===== src/rtl/nes_receiver.sv =====
// nes_receiver: polls an NES pad (latch, 8 clocked bits) and presents an active-high button word.
// Define NES_CONFIRM_EN to update buttons only after two consecutive identical reads.
module nes_receiver #(
  parameter int LATCH_TICKS = 300,
  parameter int HALF_TICKS  = 150
) (
  input  logic       clk,
  input  logic       rst_n,
  input  logic       poll,
  input  logic       nes_data,
  output logic       nes_latch,
  output logic       nes_clk,
  output logic [7:0] buttons,
  output logic       valid,
  output logic       busy
);
  localparam int MAXT = LATCH_TICKS > HALF_TICKS ? LATCH_TICKS : HALF_TICKS;
  localparam int CW = $clog2(MAXT + 1);
  typedef enum logic [2:0] {IDLE, LATCH, LOW, HIGH, DONE} state_t;
  state_t state, next;
  logic [CW-1:0] cnt;
  logic [2:0] idx;
  logic [7:0] shift;
  logic last;
`ifdef NES_CONFIRM_EN
  logic [7:0] prev;
`endif
  always_comb begin
    last = cnt == ((state == LATCH) ? CW'(LATCH_TICKS - 1) : CW'(HALF_TICKS - 1));
    next = state;
    case (state)
      IDLE:    next = poll ? LATCH : IDLE;
      LATCH:   next = last ? LOW : LATCH;
      LOW:     next = last ? ((idx == 3'd7) ? DONE : HIGH) : LOW;
      HIGH:    next = last ? LOW : HIGH;
      default: next = IDLE;
    endcase
  end
  // Line outputs are registered from the next state so they switch on the same edge as the FSM.
  always_ff @(posedge clk or negedge rst_n) begin
    if (!rst_n) begin
      state     <= IDLE;
      cnt       <= '0;
      idx       <= '0;
      shift     <= '0;
      nes_latch <= 1'b0;
      nes_clk   <= 1'b0;
      buttons   <= '0;
      valid     <= 1'b0;
      busy      <= 1'b0;
`ifdef NES_CONFIRM_EN
      prev      <= '0;
`endif
    end else begin
      state     <= next;
      cnt       <= (state == IDLE || state == DONE || last) ? '0 : cnt + 1'b1;
      nes_latch <= next == LATCH;
      nes_clk   <= next == HIGH;
      busy      <= next != IDLE;
      if (state == LOW && last) begin
        shift[3'd7 - idx] <= nes_data;
        idx <= idx + 1'b1;
      end
`ifdef NES_CONFIRM_EN
      valid <= state == DONE && shift == prev;
      if (state == DONE) begin
        prev <= shift;
        if (shift == prev) buttons <= ~shift;
      end
`else
      valid <= state == DONE;
      if (state == DONE) buttons <= ~shift;
`endif
    end
  end
endmodule

===== config.mk =====
export PLATFORM = asap7
export DESIGN_NAME = nes_receiver
export DESIGN_NICKNAME = d
export VERILOG_FILES = /design/src/rtl/nes_receiver.sv
export SDC_FILE = /design/constraint.sdc
export NUM_CORES = 1
export LEC_CHECK = 0
export BUFFER_PORTS_ARGS = -buffer_cell BUFx4_ASAP7_75t_R
export CORE_MARGIN = 1.5
export CORE_UTILIZATION = 40
export CORNER = TC
export DETAILED_ROUTE_END_ITERATION = 6
export PLACE_DENSITY = 0.57
export RECOVER_POWER = 25
export SYNTH_ARGS = -nofsm -noshare
export SYNTH_HDL_FRONTEND = slang
export SYNTH_SLANG_ARGS = --single-unit

===== constraint.sdc =====
# times in ps, capacitances in fF
create_clock -name clk -period 370 [get_ports clk]
set_clock_uncertainty 5 [all_clocks]
set_input_delay 18.5 -clock clk [delete_from_list [all_inputs] [get_ports clk]]
set_output_delay 18.5 -clock clk [all_outputs]
set_load 2 [all_outputs]

==> results.tsv, run 1 <==
metric	value	unit
Internal	110	µW
Max Transition Viols Final	0	
top_reg_cell synth	DFFASRHQNx1	
max frequency	3160	MHz
Leak	0.0260	µW
First-pass DRT Iterations	3	
Compound-Gate Fraction of Synth Area	11.0	%
MaxCap Viol Count	0	
Top Ports	16	
root buf cell	BUFx2	
die width	11.2	µm
global-route wire length before repair	784	µm
Synth top area share	49.8	%
CTS tree	done	
Starting Density	42.0	%
Period minus WS final	317	ps
Netlist cell types	28	
Mapped Avg Cell Area	0.144	µm²
kind of critical path	flop to flop	
register area share after synthesis	49.8	%
commonest non-fill, non-tap cells in the layout	DFFASRHQNx1 (35), TIEHIx1 (35), INVx1 (30), AND3x1 (26), NAND2x1 (16)	
Die Area	125	µm²
VDD IR-drop max	0.00135	V
combinational power share	4.3	%
HP Class	primary input to flop	
final count of negative-setup-slack endpoints	0	
worst-path cell chain	INVx2 > OA211x2 > AO33x2 > BUFx3 > NAND2x1 > AO32x1	
Sink Count	35	
Ant. Diodes	0	
layout net count	245	
Critical Path AT	348	ps
standard-cell rows	29	
htree depth	2	
Reg area	13.3	µm²
DRC viols	0	
worst hold margin	2.23	ps
final wirelength	461	µm
Clock Latency Late Sink	53	ps
Reg clk slew, reported paths	34	ps
adder-cell share of the synthesized area	0	%
Setup crit end kind	flop	
worst endpoint required time	401	ps
DP Wirelength	338	µm
clk buf depth	2	
number of global-route vias before repair	1668	
startpoint types	flop	
Slowest-stage cell, CP	DFFASRHQNx1	
filler cell count	349	
FFs w/ async S/R, synth	100	%
ratio of cells with drive above 1 in the final layout	21.9	%
Netlist Area Pre-Place	26.7	µm²
Crit Path Max Fanout	13	
post-synthesis simple-gate area fraction	28.9	%
CTS buffer count	5	
Seq cells post-synth	35	
Sw Pwr	44.2	µW
area of the multi-input gates	11.3	µm²
pin count of the biggest net entering global routing	36	
largest family of logic cells by synthesized area	simple AND/OR/NAND/NOR gates	
DRT antenna net count	0	
DR WL/cell	1.54	µm
Power Density	4820	nW/µm²
switching portion of total power	28.6	%
clock power share	47.9	%
RSZ-0062 raised after global routing	no	
fin crit share	85.5	%
Yosys warning total	1	
Layout area overhead	20.1	%
Tot GR Track Use	4.82	%
Post-CTS Setup Bufs	0	
Die Span Y	11.2	µm
outcome	complete, no violations	
grt ovf	0	
1st-iter DRT viols	42	
vias	1765	
Area contributors post-synth	DFFASRHQNx1 (50%), AND3x1 (8.5%), NAND2x1 (5.2%), INVx1 (4.9%), AOI21x1 (4.4%)	
TNS Setup	0	ps
post-synth top area cell	DFFASRHQNx1	
M4 Wirelength	30	µm
Synth Instances	185	
Seq pwr share	47.9	%
post-synthesis xor/xnor area fraction	2.57	%
final hold vios	0	
WL M3	219	µm
vias per inst	5.88	
slowest stage delay, CP	85	ps
Slew HR	51.6	%
worst slew pin tran	155	ps
core area	63.4	µm²
port bufs	15	
M2 Wirelength	201	µm
RePlAce Congestion	0.496	
[worst paths after layout]
path / start / endpoint / slack [ps] / cells after the start
setup / recovery: cnt[0] / state[1] / 53 / 6
hold / removal: nes_data / shift[0] / 2 / 3
setup reg to reg: cnt[0] / state[1] / 53 / 6
hold reg to reg: shift[3] / shift[3] / 50 / 1
max in group asynchronous: rst_n / state[2] / 303 / 3
min in group asynchronous: rst_n / cnt[2] / 18 / 3
[flip-flops by register name (all words and copies together), names as in the netlist]
| register | count |
|---|---|
| nes_latch | 1 |
| valid | 1 |
| state | 3 |
| shift | 8 |
| busy | 1 |
| idx | 3 |
| cnt | 9 |
| buttons | 8 |
| nes_clk | 1 |
[cells by family (layout without fill, tap and decap cells)]
kind of cell,after synthesis,in the layout
simple gates,81,81
buf+inv,37,60
flops,35,35
compound gates,27,27
xor+xnor,4,4
other cells,1,35
[critical path, delay by kind of cell (launching register included)]
kind,cells,cell delay (ps)
AO/OA/AOI/OAI,3,133
flip-flops,1,85
buffers and inverters,2,59
AND/OR/NAND/NOR,1,15
[Yosys cell counts, types with 5 or more instances]
cell         instances
AND4x1               6
AO21x1               5
DFFASRHQNx1         35
AOI21x1             10
OR3x1               10
OA21x2               6
INVx1               30
AND5x1               5
NAND2x1             16
AND2x2               7
AND3x1              26
[power groups by stage]
stage	clock, µW	combinational, µW	sequential (µW)
floorplan	0	2.90	76.7
global placement	0	6.04	76.6
detailed placement	0	6.03	76.6
CTS	75.1	6.54	73.9
global route	78.2	7.21	73.8
finish	73.9	6.57	73.9
[layer usage]
metal / vias up / share of wire, % / global-route usage (%)
M5: 0 / 2.2 / 1.30
M2: 998 / 44 / 11.5
M7: - / 0 / 0
M6: 0 / 0 / 0
M1: 692 / - / -
M3: 63 / 48 / 8.94
M4: 12 / 6.5 / 1.81
[layout make-up]
cell class	instances	area share, %
Timing Repair Buffer	21	6.28
Tap cell	58	5.28
Clock inverter	1	0.228
Multi-Input combinational cell	112	35.4
Inverter	31	4.28
Clock buffer	7	2.32
Sequential cell	35	41.4
Tie cell	35	4.78
[what timing repair did]
item	in CTS	in global routing
gates resized for setup	0	0
endpoints found under the hold margin	36	0
hold buffers	3	0
[per-stage QoR]
stage	total power, µW	util [%]	setup slack (ps)	instance area, µm²	std cells
global route	159	50.5	44.8	32.0	300
detailed placement	82.7	48.9	59.6	31.0	289
floorplan	79.6	-	89.5	28.2	219
CTS	156	50.5	54.4	32.0	300
global placement	82.7	48.9	62.0	31.0	289
finish	154	50.5	53.5	32.0	300
Note: power is estimated with default switching activity, not from simulation.
==> run 2: changes to the inputs <==
--- a/config.mk
+++ b/config.mk
@@ -7,7 +7,7 @@
 export LEC_CHECK = 0
 export BUFFER_PORTS_ARGS = -buffer_cell BUFx4_ASAP7_75t_R
 export CORE_MARGIN = 1.5
-export CORE_UTILIZATION = 40
+export CORE_UTILIZATION = 33
 export CORNER = TC
 export DETAILED_ROUTE_END_ITERATION = 6
 export PLACE_DENSITY = 0.57
==> results.tsv, run 2 (synthesis gave the netlist of run 1 again) <==
metric	value	unit	change
Post-CTS Setup Bufs	0		unchanged
grt ovf	0		unchanged
RePlAce Congestion	0.516		+4.0%
Top Ports	16		unchanged
Crit Path Max Fanout	16		+3
commonest non-fill, non-tap cells in the layout	DFFASRHQNx1 (35), TIEHIx1 (35), INVx1 (30), AND3x1 (26), NAND2x1 (16)		
Starting Density	34.4	%	-7.6 points
DRC viols	0		unchanged
MaxCap Viol Count	0		unchanged
startpoint types	flop		
Resized Gates After CTS	0		unchanged
kind of critical path	flop to flop		
Period minus WS final	311	ps	-5.79 ps
Ant. Diodes	0		unchanged
DR WL/cell	1.44	µm	-6.2%
worst slew pin tran	150	ps	-4.66 ps
Reg clk slew, reported paths	33	ps	about the same
Tot GR Track Use	3.88	%	-0.94 points
core area	77.4	µm²	+22%
pin count of the biggest net entering global routing	36		unchanged
fin crit share	84.0	%	-1.6 points
VDD IR-drop max	0.00123	V	-8.6%
Die Span Y	12.0	µm	+7.4%
Clock Latency Late Sink	52	ps	about the same
Slew HR	53.0	%	+1.5 points
DRT antenna net count	0		unchanged
top flop regs	cnt (9), buttons (8), shift (8)		
Sink Count	35		unchanged
ratio of cells with drive above 1 in the final layout	21.9	%	unchanged
CTS tree	done		
layout net count	245		unchanged
final wirelength	441	µm	-4.3%
CTS buffer count	5		unchanged
final hold vios	0		unchanged
Hold Path Stages	3		unchanged
Die Area	144	µm²	+15%
htree depth	2		unchanged
TNS Setup	0	ps	unchanged
max reg flops	9		unchanged
RSZ-0062 raised after global routing	no		
clk buf depth	2		unchanged
standard-cell rows	32		+10%
global-route wire length before repair	744	µm	-5.1%
Layout area overhead	21.3	%	
outcome	complete, no violations		
number of global-route vias before repair	1605		-3.8%
Worst Reg-to-Reg Cells	6		unchanged
max frequency	3220	MHz	+1.9%
worst endpoint required time	400	ps	about the same
1st-iter DRT viols	45		+7.1%
Largest Register	cnt		
Max Transition Viols Final	0		unchanged
total power	166	µW	+7.5%
Critical Path AT	341	ps	-7 ps
Post-CTS Hold Buffers	3		unchanged
First-pass DRT Iterations	3		unchanged
port bufs	15		unchanged
Power Density	5130	nW/µm²	+6.4%
final count of negative-setup-slack endpoints	0		unchanged
Leak	0.0263	µW	+1.2%
HP Class	primary input to flop		
vias	1739		-1.5%
DP Wirelength	330	µm	-2.5%
root buf cell	BUFx2		
vias per inst	5.68		-3.4%
Setup crit end kind	flop		
die width	12.0	µm	+7.4%
-- run 2: cell count changes in the layout (fill, tap and decap cells not counted) --
cell,before,now
BUFx8,1,0
BUFx10,1,3
INVx3,1,0
-- run 2: worst paths after layout --
path	start	end	slack (ps)
worst max-delay path	cnt[0]	shift[2]	59
worst min-delay path	nes_data	shift[0]	3
worst max register to register	cnt[0]	shift[2]	59
worst min register to register	shift[5]	shift[5]	50
max in group asynchronous	rst_n	buttons[0]	306
min in group asynchronous	rst_n	cnt[0]	19
-- run 2: layout make-up --
cell class | instances | area, µm²
Tie cell | 35 | 1.53
Multi-Input combinational cell | 112 | 11.3
Tap cell | 64 | 1.87
Fill cell | 391 | 45.1
Sequential cell | 35 | 13.3
Inverter | 31 | 1.37
Timing Repair Buffer | 21 | 2.01
Clock buffer | 8 | 0.977
-- run 2: metrics by stage --
stage | hold WS (ps) | worst slack [ps] | utilization (%) | cell area, µm² | instances
final | 3.17 | 59.3 | 41.8 | 32.4 | 306
after global routing | 1.68 | 49.1 | 41.8 | 32.4 | 306
after CTS | 3.39 | 58.7 | 41.8 | 32.4 | 306
after detailed placement | 33.2 | 63.0 | 40.2 | 31.2 | 295
after global placement | 32.5 | 66.0 | 40.2 | 31.2 | 295
after floorplan | -7.66 | 89.5 | - | 28.2 | 219
-- run 2: power breakdown --
group          switching [µW]  total (µW)  leakage (µW)  internal [µW]
Clock                    38.1        85.6       0.00126           47.5
Combinational            5.35        6.54        0.0191           1.17
Sequential                  0        73.9       0.00587           73.9
-- run 2: metal layers --
metal	track usage (%)	wire length, µm
M2	9.30	199
M7	0	0
M6	0	0
M4	1.30	30
M3	6.86	196
M5	1.64	15
-- run 2: worst max-delay path, cell delays in order (launching register included) --
cell,delay (ps)
DFFASRHQNx1,85
INVx2,15
OA211x2,39
AO33x2,62
BUFx3,44
AND4x1,27
AOI21x1,12
